`config.mk`:
```
export PLATFORM = ihp-sg13g2
export DESIGN_NAME = fetch_unit
export DESIGN_NICKNAME = d
export VERILOG_FILES = /design/src/rtl/fetch_unit_pkg.sv /design/src/rtl/fetch_unit_buf.sv /design/src/rtl/fetch_unit.sv
export SDC_FILE = /design/constraint.sdc
export NUM_CORES = 1
export LEC_CHECK = 0
export ABC_CLOCK_PERIOD_IN_PS = 1500
export BUFFER_PORTS_ARGS = -buffer_cell sg13g2_buf_2
export CORE_MARGIN = 25
export CORE_UTILIZATION = 49
export CTS_CLUSTER_DIAMETER = 80
export DETAILED_ROUTE_END_ITERATION = 8
export PLACE_DENSITY = 0.82
export SLEW_MARGIN = 20
export SYNTH_ARGS = -nofsm -noshare
export SYNTH_HDL_FRONTEND = slang
export SYNTH_SLANG_ARGS = --single-unit
```
`constraint.sdc`:
```
create_clock -name clk -period 1.5 [get_ports clk]
set_input_delay 0.45 -clock clk [delete_from_list [all_inputs] [get_ports clk]]
set_output_delay 0.45 -clock clk [all_outputs]
set_load 0.02 [all_outputs]
```
`src/rtl/fetch_unit_pkg.sv`:
```
// Shared fetch definitions: opcode width, default reset PC, fetch FSM encodings, buffer depth.
// FETCH_PREFETCH_EN selects a 2-entry prefetch buffer; otherwise a single entry.
package fetch_unit_pkg;

   localparam int OPCODE_W         = 5;
   localparam int RESET_PC_DEFAULT = 0;

   typedef enum logic [1:0] {
      FETCH_REQ  = 2'd0,
      FETCH_WAIT = 2'd1,
      FETCH_DROP = 2'd2
   } fetch_state_e;

`ifdef FETCH_PREFETCH_EN
   localparam int FETCH_DEPTH = 2;
`else
   localparam int FETCH_DEPTH = 1;
`endif

endpackage

```
`src/rtl/fetch_unit_buf.sv`:
```
// Shift-register FIFO (depth 1 or 2) holding fetched {pc, instr} words for decode.
// Entry 0 is always the head, so the head drives decode straight from a flop.
module fetch_unit_buf
   import fetch_unit_pkg::*;
#(
   parameter int DEPTH = 1,
   parameter int W     = 16,
   parameter int CNT_W = $clog2(DEPTH + 1)
) (
   input  logic             clk,
   input  logic             rst,
   input  logic             push,
   input  logic [W-1:0]     push_data,
   input  logic             pop,
   input  logic             flush,
   output logic [W-1:0]     head,
   output logic             empty,
   output logic [CNT_W-1:0] cnt_nxt
);

   logic [W-1:0]     ent_q [DEPTH];
   logic [W-1:0]     ent_d [DEPTH];
   logic [CNT_W-1:0] cnt_q, cnt_d;
   logic             do_pop, do_push;
   int               wr_idx;

   assign do_pop  = pop && (cnt_q != '0);
   assign do_push = push && (do_pop || (cnt_q != CNT_W'(DEPTH)));
   assign wr_idx  = int'(cnt_q) - (do_pop ? 1 : 0);

   always_comb begin
      ent_d = ent_q;
      cnt_d = cnt_q;
      if (flush) begin
         cnt_d = '0;
      end else begin
         if (do_pop) begin
            for (int i = 0; i < DEPTH - 1; i++) ent_d[i] = ent_q[i+1];
         end
         for (int i = 0; i < DEPTH; i++) begin
            if (do_push && (i == wr_idx)) ent_d[i] = push_data;
         end
         cnt_d = cnt_q + CNT_W'(do_push) - CNT_W'(do_pop);
      end
   end

   always_ff @(posedge clk or posedge rst) begin
      if (rst) begin
         cnt_q <= '0;
         for (int i = 0; i < DEPTH; i++) ent_q[i] <= '0;
      end else begin
         cnt_q <= cnt_d;
         ent_q <= ent_d;
      end
   end

   assign head    = ent_q[0];
   assign empty   = (cnt_q == '0);
   assign cnt_nxt = cnt_d;

endmodule

```
`src/rtl/fetch_unit.sv`:
```
// Instruction fetch front end: owns the PC, one-outstanding imem reads, redirects, decode handshake.
// Buffer depth set by FETCH_PREFETCH_EN (2 entries when defined, 1 otherwise).
//
//  state      | meaning
//  FETCH_REQ  | idle / requesting imem_addr=pc when the buffer has room
//  FETCH_WAIT | request accepted, waiting for the word at pc
//  FETCH_DROP | outstanding word is stale after a redirect; discard it on arrival
module fetch_unit
   import fetch_unit_pkg::*;
#(
   parameter int                ADDR_W   = 8,
   parameter int                INSTR_W  = 8,
   parameter logic [ADDR_W-1:0] RESET_PC = ADDR_W'(RESET_PC_DEFAULT)
) (
   input  logic                  clk,
   input  logic                  rst,
   output logic                  imem_req_valid,
   input  logic                  imem_req_ready,
   output logic [ADDR_W-1:0]     imem_addr,
   input  logic                  imem_rsp_valid,
   input  logic [INSTR_W-1:0]    imem_rsp_data,
   input  logic                  redirect_valid,
   input  logic [ADDR_W-1:0]     redirect_pc,
   output logic                  instr_valid,
   input  logic                  instr_ready,
   output logic [OPCODE_W-1:0]   instr_opcode,
   output logic [INSTR_W-OPCODE_W-1:0] instr_operand,
   output logic [ADDR_W-1:0]     instr_pc
);

   localparam int OPER_W = INSTR_W - OPCODE_W;
   localparam int ENT_W  = ADDR_W + INSTR_W;
   localparam int CNT_W  = $clog2(FETCH_DEPTH + 1);

   fetch_state_e      state_q, state_d;
   logic [ADDR_W-1:0] pc_q, pc_d;
   logic [ADDR_W-1:0] addr_q, addr_d;
   logic              req_valid_q, req_valid_d;
   logic              accept, push, pop;
   logic [ENT_W-1:0]  head;
   logic              buf_empty;
   logic [CNT_W-1:0]  cnt_nxt;

   assign accept = req_valid_q && imem_req_ready;
   assign pop    = instr_valid && instr_ready;

   always_comb begin
      state_d = state_q;
      pc_d    = pc_q;
      push    = 1'b0;
      unique case (state_q)
         FETCH_REQ: begin
            if (accept) state_d = redirect_valid ? FETCH_DROP : FETCH_WAIT;
         end
         FETCH_WAIT: begin
            // a word landing in the same cycle as a redirect is already stale
            if (redirect_valid) begin
               state_d = imem_rsp_valid ? FETCH_REQ : FETCH_DROP;
            end else if (imem_rsp_valid) begin
               state_d = FETCH_REQ;
               push    = 1'b1;
               pc_d    = pc_q + 1'b1;
            end
         end
         FETCH_DROP: begin
            if (imem_rsp_valid) state_d = FETCH_REQ;
         end
         default: state_d = FETCH_REQ;
      endcase
      if (redirect_valid) pc_d = redirect_pc;
   end

   // request only when the buffer will still have a slot for the word once it returns
   always_comb begin
      req_valid_d = (state_d == FETCH_REQ) && (cnt_nxt < CNT_W'(FETCH_DEPTH));
      addr_d      = pc_d;
   end

   always_ff @(posedge clk or posedge rst) begin
      if (rst) begin
         state_q     <= FETCH_REQ;
         pc_q        <= RESET_PC;
         addr_q      <= '0;
         req_valid_q <= 1'b0;
      end else begin
         state_q     <= state_d;
         pc_q        <= pc_d;
         addr_q      <= addr_d;
         req_valid_q <= req_valid_d;
      end
   end

   fetch_unit_buf #(
      .DEPTH (FETCH_DEPTH),
      .W     (ENT_W),
      .CNT_W (CNT_W)
   ) u_buf (
      .clk       (clk),
      .rst       (rst),
      .push      (push),
      .push_data ({pc_q, imem_rsp_data}),
      .pop       (pop),
      .flush     (redirect_valid),
      .head      (head),
      .empty     (buf_empty),
      .cnt_nxt   (cnt_nxt)
   );

   assign imem_req_valid = req_valid_q;
   assign imem_addr      = addr_q;
   assign instr_valid    = !buf_empty;
   assign instr_opcode   = head[INSTR_W-1 -: OPCODE_W];
   assign instr_operand  = head[OPER_W-1:0];
   assign instr_pc       = head[ENT_W-1 -: ADDR_W];

   rsp_only_when_outstanding: assert property (
      @(posedge clk) disable iff (rst) imem_rsp_valid |-> (state_q != FETCH_REQ)
   );

endmodule

```
`ihp-sg13g2_excerpts/config.mk`:
```
# Some lines of ihp-sg13g2/config.mk
# The design's config.mk overrides what is set with ?=.
export DONT_USE_CELLS += \
sg13g2_lgcp_1 \
sg13g2_sighold \
sg13g2_slgcp_1 \
sg13g2_dfrbp_2
export MIN_ROUTING_LAYER    ?= Metal2
export MAX_ROUTING_LAYER    ?= Metal5
```
`ihp-sg13g2_excerpts/tech.lef`:
```
# Some lines of ihp-sg13g2/lef/sg13g2_tech.lef
LAYER Metal1
  TYPE ROUTING ;
  DIRECTION HORIZONTAL ;
  PITCH 0.42 ;
  WIDTH 0.16 ;
END Metal1
LAYER Metal2
  TYPE ROUTING ;
  DIRECTION VERTICAL ;
  PITCH 0.48 ;
  WIDTH 0.20 ;
END Metal2
LAYER Metal3
  TYPE ROUTING ;
  DIRECTION HORIZONTAL ;
  PITCH 0.42 ;
  WIDTH 0.20 ;
END Metal3
LAYER Metal4
  TYPE ROUTING ;
  DIRECTION VERTICAL ;
  PITCH 0.48 ;
  WIDTH 0.20 ;
END Metal4
LAYER Metal5
  TYPE ROUTING ;
  DIRECTION HORIZONTAL ;
  PITCH 0.42 ;
  WIDTH 0.20 ;
END Metal5
# Some lines of ihp-sg13g2/lef/sg13g2_stdcell.lef
SITE CoreSite
  CLASS CORE ;
  SIZE 0.48 BY 3.78 ;
END CoreSite
```
`ihp-sg13g2_excerpts/setRC.tcl`:
```
# Some lines of ihp-sg13g2/setRC.tcl
# Resistance in kohm and capacitance in pF, per um of wire. Final timing uses extracted values instead.
set_layer_rc -layer Metal2 -resistance 2.53519E-03 -capacitance 1.69121E-04
set_layer_rc -layer Metal3 -resistance 1.54329E-03 -capacitance 1.82832E-04
set_layer_rc -layer Metal4 -resistance 6.31424E-04 -capacitance 1.66454E-04
set_layer_rc -layer Metal5 -resistance 6.84051E-04 -capacitance 8.57431E-05
set_wire_rc -signal -resistance 2.07259E-03 -capacitance 1.73072E-04
set_wire_rc -clock -resistance 2.48603E-03 -capacitance 1.44812E-04
```
`ihp-sg13g2_excerpts/cells.lib`:
```
/* Parts of the Liberty data used for synthesis and timing (excerpt, values as in the source).
   Cells: for some kinds of gate, the type with the most total area after synthesis of the first
   run. It also covers part of the worst setup path after synthesis of the first run. Some of that
   path's arcs have their delay table, with only the index points near the path's slews and loads.
   Of an arc's conditions, only those that set its delay on the path are kept. Everything else is
   left out. */
/* ihp-sg13g2/lib/sg13g2_stdcell_typ_1p20V_25C.lib */
library (sg13g2_stdcell_typ_1p20V_25C) {
  delay_model : table_lookup;
  capacitive_load_unit (1,pf);
  leakage_power_unit : "1pW";
  time_unit : "1ns";
  voltage_unit : "1V";
  nom_temperature : 25;
  nom_voltage : 1.2;
  operating_conditions (sg13g2_stdcell_typ_1p20V_25C) {
    process : 1;
    temperature : 25;
    voltage : 1.2;
  }
  lu_table_template (TIMING_DELAY_7x7ds1) {
    variable_1 : input_net_transition;
    variable_2 : total_output_net_capacitance;
  }
  cell (sg13g2_buf_4) {
    area : 14.5152;
    pin (X) {
      direction : "output";
      function : "A";
      timing () {
        related_pin : "A";
        timing_sense : positive_unate;
        timing_type : combinational;
        cell_fall (TIMING_DELAY_7x7ds1) {
          index_1 ("0.0186, 0.0966, 0.174");
          index_2 ("0.001, 0.0936");
          values ( \
            "0.0624446, 0.126646", \
            "0.0998451, 0.165055", \
            "0.124525, 0.191821" \
          );
        }
      }
    }
    pin (A) {
      direction : "input";
      capacitance : 0.00370215;
    }
  }
  cell (sg13g2_dfrbpq_1) {
    area : 48.9888;
    cell_leakage_power : 510.516;
    pin (Q) {
      direction : "output";
      function : "IQ";
    }
    pin (CLK) {
      direction : "input";
      capacitance : 0.00276968;
    }
    pin (D) {
      direction : "input";
      capacitance : 0.00141962;
    }
    pin (RESET_B) {
      direction : "input";
      capacitance : 0.00508666;
    }
    ff (IQ,IQN) {
      clear : "RESET_B'";
      clocked_on : "CLK";
      next_state : "D";
    }
  }
  cell (sg13g2_mux2_1) {
    area : 18.144;
    cell_leakage_power : 246.339;
    pin (X) {
      direction : "output";
      function : "(!S*A0)+(S*A1)";
      timing () {
        related_pin : "S";
        timing_sense : negative_unate;
        timing_type : combinational;
        when : "(A0 * !A1)";
        cell_fall (TIMING_DELAY_7x7ds1) {
          index_1 ("0.0186, 0.0966");
          index_2 ("0.001, 0.0234");
          values ( \
            "0.138607, 0.204684", \
            "0.171992, 0.237997" \
          );
        }
      }
    }
    pin (A0) {
      direction : "input";
      capacitance : 0.00278055;
    }
    pin (A1) {
      direction : "input";
      capacitance : 0.00288461;
    }
    pin (S) {
      direction : "input";
      capacitance : 0.00505031;
    }
  }
  cell (sg13g2_nand3b_1) {
    area : 12.7008;
    pin (Y) {
      direction : "output";
      function : "!(!A_N*B*C)";
      timing () {
        related_pin : "C";
        timing_sense : negative_unate;
        timing_type : combinational;
        cell_fall (TIMING_DELAY_7x7ds1) {
          index_1 ("0.0186, 0.0966");
          index_2 ("0.001, 0.0234");
          values ( \
            "0.0602347, 0.196311", \
            "0.0852217, 0.226951" \
          );
        }
      }
    }
    pin (A_N) {
      direction : "input";
      capacitance : 0.00222256;
    }
    pin (B) {
      direction : "input";
      capacitance : 0.00297309;
    }
    pin (C) {
      direction : "input";
      capacitance : 0.00298984;
    }
  }
  cell (sg13g2_nor2_2) {
    area : 10.8864;
    pin (Y) {
      direction : "output";
      function : "!(A+B)";
      timing () {
        related_pin : "A";
        timing_sense : negative_unate;
        timing_type : combinational;
        cell_rise (TIMING_DELAY_7x7ds1) {
          index_1 ("0.0186, 0.0966");
          index_2 ("0.039, 0.0648");
          values ( \
            "0.15156, 0.226241", \
            "0.183051, 0.258155" \
          );
        }
      }
    }
    pin (A) {
      direction : "input";
      capacitance : 0.00580332;
    }
    pin (B) {
      direction : "input";
      capacitance : 0.00560432;
    }
  }
  cell (sg13g2_o21ai_1) {
    area : 9.072;
    cell_leakage_power : 126.64;
    pin (Y) {
      direction : "output";
      function : "!((A1+A2)*B1)";
    }
    pin (A1) {
      direction : "input";
      capacitance : 0.00337155;
    }
    pin (A2) {
      direction : "input";
      capacitance : 0.0033406;
    }
    pin (B1) {
      direction : "input";
      capacitance : 0.00320963;
    }
  }
  cell (sg13g2_xnor2_1) {
    area : 14.5152;
    cell_leakage_power : 194.767;
    pin (Y) {
      direction : "output";
      function : "!(A^B)";
    }
    pin (A) {
      direction : "input";
      capacitance : 0.00562179;
    }
    pin (B) {
      direction : "input";
      capacitance : 0.00508831;
    }
  }
}
```
# Use of the excerpt's cells after synthesis of the first run

Cells by type:

| library cell     | count | total area (µm²) |
|---|---|---|
| dfrbpq_1         | 28    | 1371.7 |
| mux2_1           | 10    | 181.4 |
| xnor2_1          | 8     | 116.1 |
| o21ai_1          | 8     | 72.6 |
| nand3b_1         | 2     | 25.4 |
| buf_4            | 1     | 14.5 |
| nor2_2           | 1     | 10.9 |
| other types (13) | 42    | 428.2 |
| total            | 100   | 2220.8 |

# Slew, load and delay along the worst setup path after synthesis of the first run

Ideal clock, no wire load.

Path type: in2reg
Arrival at the input port: 0.4500 ns

Arcs:

| library cell | pins | edges      | input slew (ns) | load (pF) | cell delay (ns) | output arrival (ns) |
|---|---|---|---|---|---|---|
| nand3b_1     | C->Y | rise->fall | 0.0000          | 0.0036    | 0.0696          | 0.5196 |
| buf_4        | A->X | fall->fall | 0.0607          | 0.0344    | 0.1060          | 0.6256 |
| nor2_2       | A->Y | fall->rise | 0.0418          | 0.0392    | 0.1616          | 0.7872 |
| buf_8        | A->X | rise->rise | 0.1782          | 0.0510    | 0.1396          | 0.9268 |
| mux2_1       | S->X | rise->fall | 0.0450          | 0.0014    | 0.1512          | 1.0780 |

Data arrival time: 1.0780 ns
Data required time: 1.3774 ns
Path slack: 0.2993 ns

==> metrics, run 1 <==
CTS buffer count 5; # Taps 0; NumNets Final 183; Synth area leaders dfrbpq_1, mux2_1, mux2_2, xnor2_1, o21ai_1; HPWL Detailed 3740 um; CP most frequent cell buf_1; crit path buf inv count 3; grt ovf 0; Cell Area, Placed 0.002684 sq mm; I/O pins 48; Worst Path Max Fanout 7; Core Box Area 0.004287 sq mm; Clock Pin Slew Worst Setup and Hold Paths 0.07 ns; VDD IR-drop max 0.006052 V; Slowest Stage Delay on Critical Path 0.16 ns; max-fanout violation count 0; Remaining DRCs 0; Die X 117.3 um; Clock Tree Root buf_2; crit path DAT 1.26 ns; CTS Hold Buffers Added 0; worst rel slew slack 91.34%; Synth area leader dfrbpq_1; Final Cell Area 0.002729 sq mm; die height 117.3 um; Synth top area share 61.76%; number of synthesis warnings 1; initial antenna violation count 0; CTS tree built; Metal4 wire len 32 um; gr usage total 4.635%; RSZ-0062 raised after global routing false; post-synthesis cell count 100; PD cells 805.3 mW/mm^2; H-tree depth 2; port bufs 47; Rows 17; CP cell instances buf_2, nand3b_1, buf_1, buf_1, nor3_1, xnor2_1, o21ai_1; WS Path Type input pin to flip-flop; crit-path leading delay family buffers and inverters; Core Util, Final 63.65%; Syn Nets 122; share of layout cells above drive strength 1 38.36%; DR WL/cell 27.74 um; number of synthesized register bits 28; Metal3 routed WL 1619 um; first-pass GRT wire length 6638 um; ANT cells 0; CP Launch Type input pin; vias after detailed routing 874; post-synthesis compound-gate area fraction 4.657%; hold crit path type flip-flop to flip-flop; largest net degree at the start of global routing 9; Starting Density 51.80%; worst path required time 1.59 ns; total wire length 4410 um; vias per std cell 5.497; period utilization 77.76%; DRT iter0 DRCs 30; synthesized area per cell 22.21 sq um; Pleak 0.1145 uW; Max clock buf depth 2; Final setup viols 0; Seq/Total Area, Yosys 61.76%; Worst setup EP type flip-flop; Layout area overhead 22.88%; outcome finished, final reports clean; full die area 0.01376 sq mm; Metal2 wire length 2754 um; multiplexer share of the synthesized area 13.56%; Synth cell types 20; max-slew violation count 0; post-CTS sizing 0; ANT nets after route 0; Placer Congestion 0.5065; Final Hold Violating Endpoints 0; mapped cell area 0.002221 sq mm; largest family of logic cells by synthesized area multiplexers; simple-gate share of the synthesized area 10.95%; vias in the first global route 920; XOR/XNOR share of the synthesized area 5.229%; hold slack 0.3265 ns; CP max stage cell buf_1; Tmin final 1.166 ns; Max Cap Viol 0; FMAX 857.3 MHz; Total Power 2198 uW; TritonRoute pass-1 iters 4; post-CTS setup buffers 0; Slew @ Worst Pin 0.2171 ns; setup_tns 0 ns; worst clock skew 0.001907 ns; clk sinks 28; Skew-Pair Late Insertion Delay 0.20 ns
path summary, 6_finish.rpt:
path                                      startpoint                          to  slack [ns]  cells after the start
max reg2reg                     state_q[0]$_DFF_PP0_    imem_addr[2]$_DFFE_PP0P_        0.40                      6
max in group asynchronous                        rst  u_buf.head[15]$_DFFE_PP0P_        0.60                      4
min in group asynchronous                        rst   u_buf.head[4]$_DFFE_PP0P_        0.60                      2
min                        u_buf.head[8]$_DFFE_PP0P_   u_buf.head[8]$_DFFE_PP0P_        0.33                      1
max                                   imem_rsp_valid    imem_addr[2]$_DFFE_PP0P_        0.33                      7
min reg2reg                u_buf.head[8]$_DFFE_PP0P_   u_buf.head[8]$_DFFE_PP0P_        0.33                      1
kinds of logic after synthesis:
group | after synthesis
buffers and inverters | 10
flip-flops | 28
AND/OR/NAND/NOR | 27
XOR/XNOR | 8
AO/OA/AOI/OAI | 11
multiplexers | 16
area by class of cell:
| type | count | area, sq um |
|---|---|---|
| clock buffer | 5 | 45.36 |
| fill | 221 | 1559 |
| inverter | 6 | 32.66 |
| multi-input combinational | 62 | 763.9 |
| sequential | 28 | 1372 |
| timing repair buffer | 58 | 515.3 |
layout by cell type, fill, tap and decap left out:
| master | instances |
|---|---|
| buf_2 | 53 |
| dfrbpq_1 | 28 |
| mux2_1 | 10 |
| nand2_1 | 9 |
| buf_1 | 9 |
| xnor2_1 | 8 |
| o21ai_1 | 8 |
| inv_1 | 6 |
| mux2_2 | 6 |
| nor3_1 | 4 |
| nor4_1 | 4 |
| nand2b_1 | 3 |
| nand3b_1 | 2 |
| a21oi_1 | 2 |
| nand3_1 | 2 |
| nor2_2 | 1 |
| nor2_1 | 1 |
| nor2b_1 | 1 |
| a21o_1 | 1 |
| buf_4 | 1 |
layer usage:
metal | global-route usage, % | share of wire [%] | vias up
Metal1 | - | - | 482
Metal2 | 13.23 | 62 | 384
Metal3 | 6.166 | 37 | 6
Metal4 | 0 | 0.73 | 2
Metal5 | 0 | 0.068 | -
synth_stat cells (all sizes together):
cell type  instances
inv                6
nand2              9
nor4               4
nand3b             2
a21o               1
nor2b              1
nor3               4
dfrbpq            28
a21oi              2
nor2               2
xnor2              8
buf                4
o21ai              8
mux2              16
nand2b             3
nand3              2
sequential cells by signal (all words and copies together) (netlist names):
name,count
imem_req_valid,1
u_buf.head,16
state_q,2
imem_addr,8
u_buf.cnt_q,1
stage by stage:
stage | instances | setup WS [ns]
floorplan | 100 | 0.2993
global placement | 154 | 0.1844
detailed placement | 154 | 0.1192
CTS | 159 | 0.3427
global route | 159 | 0.2690
finish | 159 | 0.3336
worst register-to-register path: stages (launching register included):
cell,delay (ns)
dfrbpq_1,0.23
nand3b_1,0.13
buf_1,0.16
buf_1,0.12
nor3_1,0.15
xnor2_1,0.13
o21ai_1,0.07
power breakdown:
part	switching, uW	internal, uW	total [uW]
logic	284	284	569
registers	90.2	1340	1430
clock network	136	67.1	203
Note: power is estimated with default switching activity, not from simulation.
==> inputs of run 2 (changes only) <==
Settings changed: ABC_AREA from default to 1, ABC_CLOCK_PERIOD_IN_PS 1500 to 1000, CORE_UTILIZATION 49 to 45, PLACE_DENSITY 0.82 to 0.78.
Clock period 1.5 ns to 1 ns, I/O delays scaled along.
==> run 2 against run 1 <==
Against the previous run: non-clock buffer count grew 15; area after synthesis grew 4.6%; critical path depth grew 1; global-route usage grew 0.22 points; combinational power grew 65%; cell area grew 9.9%; first-iteration DRC count grew to 3.6 times the previous value; wire length grew 18%; final cell count grew 26%; critical path type is now flip-flop to flip-flop; critical endpoint is now imem_addr[5]$_DFFE_PP0P_; largest cell class unchanged; highest routed layer is now Metal4.
==> metrics, run 2 <==
Seq/Total Area, Yosys 59.07% (-2.7 points); synthesized area per cell 18.14 sq um (-18%); path depth of the worst reg2reg path 8 (+2); number of synthesized register bits 28 (unchanged); first-pass GRT wire length 7747 um (+17%); most frequent cell after synthesis dfrbpq_1; gr usage total 4.859% (+0.22 points); Worst setup EP type flip-flop; CP Launch Type flip-flop; HPWL Detailed 4358 um (+17%); clk sinks 28 (unchanged); crit path capture imem_addr[5]$_DFFE_PP0P_; Starting Density 48.05% (-3.8 points); Metal3 routed WL 2305 um (+42%); CTS tree built; max-fanout violation count 0 (unchanged); worst path required time 1.07 ns (-0.52 ns); Metal4 wire len 103 um (+220%); hold crit path type input pin to flip-flop; Syn Nets 150 (+23%); crit path DAT 1.04 ns (-0.22 ns); DR WL/cell 25.86 um (-6.8%); Worst Path Max Fanout 3 (-4); largest net degree at the start of global routing 9 (unchanged); Synth top area share 59.07% (-2.7 points); Rows 18 (+1); most frequent cells in the layout buf_2, dfrbpq_1, inv_1, nand2_1, buf_1; Total Power 3521 uW (+60%); worst rel slew slack 91.21% (-0.13 points); Clock Tree Root buf_4; mapped cell area 0.002322 sq mm (+4.6%); post-synthesis cell count 128 (+28%); Critical path origin imem_addr[1]$_DFFE_PP0P_; # Taps 0 (unchanged); port bufs 47 (unchanged); reg-to-reg endpoint imem_addr[5]$_DFFE_PP0P_; number of synthesis warnings 1 (unchanged); PD cells 1174 mW/mm^2 (+46%); r2r setup slk 0.03 ns (-0.37 ns); Synth area leaders dfrbpq_1, mux2_1, nand2_1, inv_1, a21oi_1; largest family of logic cells by synthesized area simple AND/OR/NAND/NOR gates; Final setup viols 0 (unchanged); Clock Pin Slew Worst Setup and Hold Paths 0.05 ns (-0.02 ns); share of layout cells above drive strength 1 35.32% (-3.0 points); Max clock buf depth 2 (unchanged); worst clock skew 0.003886 ns (+0.001979 ns); vias in the first global route 1107 (+20%); Tmin final 0.9690 ns; outcome finished, final reports clean; Cell Area, Placed 0.002832 sq mm (+5.5%); H-tree depth 2 (unchanged); Skew-Pair Late Insertion Delay 0.19 ns (about the same); Largest register FFs 16 (unchanged); Pleak 0.1306 uW (+14%); Placer Congestion 0.5248 (+3.6%); DRT iter0 DRCs 108 (+260%); ANT nets after route 0 (unchanged); ANT cells 0 (unchanged); XOR/XNOR share of the synthesized area 0% (-5.2 points); total wire length 5197 um (+18%); full die area 0.01485 sq mm (+7.9%); Die X 121.8 um (+3.9%); initial antenna violation count 0 (unchanged); Layout area overhead 29.14%; Max Cap Viol 0 (unchanged); multiplexer share of the synthesized area 7.813% (-5.7 points); hold path start redirect_pc[3]; synth cell count leaders dfrbpq_1, inv_1, nand2_1; Fillers 276 (+25%); NumNets Final 225 (+23%); grt ovf 0 (unchanged); Core Box Area 0.004834 sq mm (+13%); Metal2 wire length 2789 um (+1.3%); vias per std cell 5.448 (-0.89%); Synth cell types 20 (unchanged); Reg-to-Reg Start imem_addr[1]$_DFFE_PP0P_; Final Cell Area 0.002999 sq mm (+9.9%); vias after detailed routing 1095 (+25%); Synth area leader dfrbpq_1; Core Util, Final 62.05% (-1.6 points); post-synthesis compound-gate area fraction 8.666% (+4.0 points); setup_tns 0 ns (unchanged); TritonRoute pass-1 iters 4 (unchanged); WS Path Type flip-flop to flip-flop; FMAX 1032 MHz; most frequent standard cell in the layout excluding fill and tap cells buf_2; die height 121.8 um (+3.9%); period utilization 96.90%; Remaining DRCs 0 (unchanged); simple-gate share of the synthesized area 15.16% (+4.2 points); Final Hold Violating Endpoints 0 (unchanged); ys flop type dfrbpq_1; VDD IR-drop max 0.003597 V (-41%); max-slew violation count 0 (unchanged); Slew @ Worst Pin 0.2205 ns (+0.003377 ns); RSZ-0062 raised after global routing true; I/O pins 48 (unchanged); CTS buffer count 5 (unchanged)
## run 2: cell types whose count changed in the layout (fill, tap and decap cells not counted), moves of 4 or more
cell / change
a21oi_1: +7
a22oi_1: +4
buf_1: +9
buf_4: +5
inv_1: +13
mux2_2: -6
nand2_1: +10
nor2_1: +8
nor4_1: -4
xnor2_1: -8
## run 2: layout make-up
type	count	area, sq um	area share (%)
clock buffer	5	72.58	2.420
inverter	22	128.8	4.295
multi-input combinational	73	742.1	24.74
sequential	28	1377	45.92
timing repair buffer	73	678.6	22.63
## run 2: per-stage QoR
stage | instances | hold WS, ns | setup slack, ns
floorplan | 128 | 0.3261 | 0.009315
CTS | 196 | 0.2711 | 0.01171
finish | 201 | 0.2810 | 0.03097
global placement | 191 | 0.2779 | -0.02836
detailed placement | 191 | 0.2821 | -0.07827
global route | 201 | 0.2887 | -0.01717
## run 2: timing repair
item,4_1_cts,5_1_grt
resized for setup,0,12
hold buffers,0,0
setup buffers,0,5
endpoints found under the setup margin,0,10
## run 2: metal layers
layer	vias to the layer above	part of all wire, %	global-route usage, %
Metal1	584	-	-
Metal2	486	54	12.64
Metal4	0	2.0	0
Metal3	25	44	7.416
Metal5	-	0	0
## run 2: critical path: stages, from the launching register on
cell      delay [ns]
dfrbpq_2        0.20
nand2_2         0.06
nor3_2          0.15
nand2_2         0.10
buf_1           0.08
nor2_1          0.05
nor2_1          0.06
nand2_1         0.04
nor2b_1         0.10
## run 2: kinds of logic after synthesis
family,Yosys count
simple gates,42
flops,28
compound gates,21
buf+inv,27
mux,10
## run 2: worst min path at each step
stage                                 endpoint  slack, ns  depth (start not counted)
detailed placement  u_buf.head[13]$_DFFE_PP0P_       0.28                          2
CTS                   imem_addr[3]$_DFFE_PP0P_       0.27                          3
global route          imem_addr[3]$_DFFE_PP0P_       0.29                          3
finish                imem_addr[3]$_DFFE_PP0P_       0.28                          3
global placement    u_buf.head[13]$_DFFE_PP0P_       0.28                          2
floorplan           u_buf.head[13]$_DFFE_PP0P_       0.33                          2
## run 2: power breakdown
part           internal (uW)  total [uW]  switching, uW
registers               2050        2180            135
clock network            185         400            215
logic                    420         938            518
==> inputs of run 3 (changes only) <==
--- a/config.mk
+++ b/config.mk
@@ -15,3 +15,2 @@
 export PLACE_DENSITY = 0.78
-export SLEW_MARGIN = 20
 export SYNTH_ARGS = -nofsm -noshare
--- a/constraint.sdc
+++ b/constraint.sdc
@@ -3,2 +3,2 @@
 set_output_delay 0.3 -clock clk [all_outputs]
-set_load 0.02 [all_outputs]
+set_load 0.1 [all_outputs]
==> run 3 against run 2 <==
Against the previous run: sequential share of layout area shrank 0.13 points; fmax grew 1.7%; register-to-register slack gained 0.03 ns; worst setup slack gained 0.016 ns; utilization grew 0.34 points.
==> metrics, run 3 (synthesis gave the netlist of run 2 again) <==
Worst Path Max Fanout 6 (+3); total wire length 5156 um (-0.79%); Pleak 0.1346 uW (+3.0%); WS Path Type flip-flop to output port; Max clock buf depth 2 (unchanged); hold slack 0.2849 ns (+0.003935 ns); period utilization 95.30% (-1.6 points); CTS Hold Buffers Added 0 (unchanged); Slowest Stage Delay on Critical Path 0.25 ns (+0.05 ns); # Taps 0 (unchanged); worst clock skew 0.003242 ns (-0.0006440 ns); grt ovf 0 (unchanged); largest net degree at the start of global routing 9 (unchanged); r2r setup slk 0.06 ns (+0.03 ns); PD cells 1551 mW/mm^2 (+32%); DR WL/cell 25.91 um (+0.21%); Die X 121.8 um (unchanged); Largest register FFs 16 (unchanged); hold crit path type input pin to flip-flop; most frequent cells in the layout buf_2, dfrbpq_1, inv_1, nand2_1, buf_1; logic gate share of total power 43.4% (+17 points); Remaining DRCs 0 (unchanged); RSZ-0062 raised after global routing true; Layout area overhead 29.84%; TritonRoute pass-1 iters 4 (unchanged); full die area 0.01485 sq mm (unchanged); CTS tree built; share of layout cells above drive strength 1 37.69% (+2.4 points); vias after detailed routing 1054 (-3.7%); HPWL Detailed 4165 um (-4.4%); clk sinks 28 (unchanged); outcome finished, final reports clean; worst path required time 0.70 ns (-0.37 ns); vias per std cell 5.296 (-2.8%); gr usage total 4.895% (+0.035 points); CP Launch Type flip-flop; VDD IR-drop max 0.006365 V (+77%); Final setup viols 0 (unchanged); setup_tns 0 ns (unchanged); crit path buf inv count 1 (unchanged); FMAX 1049 MHz (+1.7%); I/O pins 48 (unchanged); NumNets Final 220 (-2.2%); vias in the first global route 1097 (-0.90%); CP cell instances buf_4; Final Hold Violating Endpoints 0 (unchanged); Inst Count DP 186 (-2.6%); DRT iter0 DRCs 117 (+8.3%); Reg power frac 46.8% (-15 points); crit path DAT 0.65 ns (-0.39 ns); reg-to-reg endpoint imem_addr[5]$_DFFE_PP0P_; Min-Delay Endpoint imem_addr[3]$_DFFE_PP0P_; initial antenna violation count 0 (unchanged); Core Util, Final 62.39% (+0.34 points); worst rel slew slack 88.98% (-2.2 points); fin cells 199 (-1.0%); max-slew violation count 0 (unchanged); NetSw 1976 uW (+130%); Starting Density 48.05% (unchanged); Clock Tree Root buf_4; Worst setup EP type output port; first-pass GRT wire length 7574 um (-2.2%); hold path start redirect_pc[3]; Clock power frac 9.8% (-1.5 points); Core Box Area 0.004834 sq mm (unchanged); CTS buffer count 5 (unchanged); crit-path leading delay family flip-flops; worst hold stages 3 (unchanged); path depth of the worst reg2reg path 7 (-1); ANT nets after route 0 (unchanged); port bufs 47 (unchanged); CP max stage cell dfrbpq_1; Rows 18 (unchanged); Reg-to-Reg Start imem_addr[0]$_DFFE_PP0P_; Max Cap Viol 0 (unchanged); Skew-Pair Late Insertion Delay 0.20 ns (about the same); ANT cells 0 (unchanged); internal power 2700 uW (+1.8%); Placer Congestion 0.5145 (-2.0%); Total Power 4676 uW (+33%); most frequent standard cell in the layout excluding fill and tap cells buf_2; die height 121.8 um (unchanged); Sw Share 42.26% (+18 points); Clock Pin Slew Worst Setup and Hold Paths 0.05 ns (about the same); max-fanout violation count 0 (unchanged); Tmin final 0.9530 ns (-0.01605 ns); H-tree depth 2 (unchanged); Slew @ Worst Pin 0.2763 ns (+0.05580 ns)
[run 3: cell count changes in the layout (fill, tap and decap cells not counted)]
cell,previous run,this run
buf_4,6,9
dfrbpq_1,25,23
a21oi_1,9,7
a21oi_2,0,2
dfrbpq_2,3,5
buf_1,18,16
buf_2,51,48
[run 3: final cells by class]
cell class / instances / area [sq um]
fill: 249 / 1818
inverter: 22 / 128.8
sequential: 28 / 1381
clock buffer: 8 / 94.35
multi-input combinational: 73 / 753.0
timing repair buffer: 68 / 658.6
[run 3: metal layers]
metal / vias up / wire length [um] / share of wire (%) / track usage [%]
Metal5: - / 0 / 0 / 0
Metal4: 0 / 99 / 1.9 / 0
Metal3: 15 / 2257 / 44 / 7.093
Metal2: 466 / 2798 / 54 / 13.22
Metal1: 573 / - / - / -
[run 3: worst max-delay path by stage]
stage | startpoint | to | slack (ns) | depth (start not counted)
6_report | imem_addr[6]$_DFFE_PP0P_ | imem_addr[6] | 0.05 | 1
2_1_floorplan | imem_addr[3]$_DFFE_PP0P_ | imem_addr[5]$_DFFE_PP0P_ | 0.00005 | 7
3_3_place_gp | imem_rsp_valid | u_buf.head[9]$_DFFE_PP0P_ | -0.02 | 6
3_5_place_dp | imem_rsp_valid | u_buf.head[7]$_DFFE_PP0P_ | -0.10 | 6
5_1_grt | imem_addr[0]$_DFFE_PP0P_ | imem_addr[5]$_DFFE_PP0P_ | -0.01 | 7
4_1_cts | state_q[0]$_DFF_PP0_ | u_buf.head[7]$_DFFE_PP0P_ | 0.01 | 5
[run 3: repair_timing]
action,in CTS,in global routing
endpoints found under the setup margin,1,17
resized for setup,1,6
setup buffers,0,5
pin swaps,0,4
[run 3: power groups by stage]
stage / Clock [uW] / Combinational [uW] / Sequential [uW]
after floorplan: 0 / 307 / 3470
after global placement: 0 / 1990 / 2200
after detailed placement: 0 / 2020 / 2220
after CTS: 474 / 2030 / 2200
after global routing: 511 / 2120 / 2230
final: 457 / 2030 / 2190
[run 3: per-stage QoR]
step	instance area [sq um]	setup WS, ns
4_1_cts	2948	0.01031
3_3_place_gp	2849	-0.02330
3_5_place_dp	2849	-0.1049
6_report	3016	0.04701
2_1_floorplan	2339	0.00005101
5_1_grt	3016	-0.01443
[run 3: worst reg2reg max path, stage by stage (launching register included)]
cell      delay [ns]
dfrbpq_2        0.21
nand2_2         0.07
nor3_2          0.16
nand2_2         0.09
nor3_2          0.14
nand2_1         0.07
o21ai_1         0.05
nor2b_1         0.04
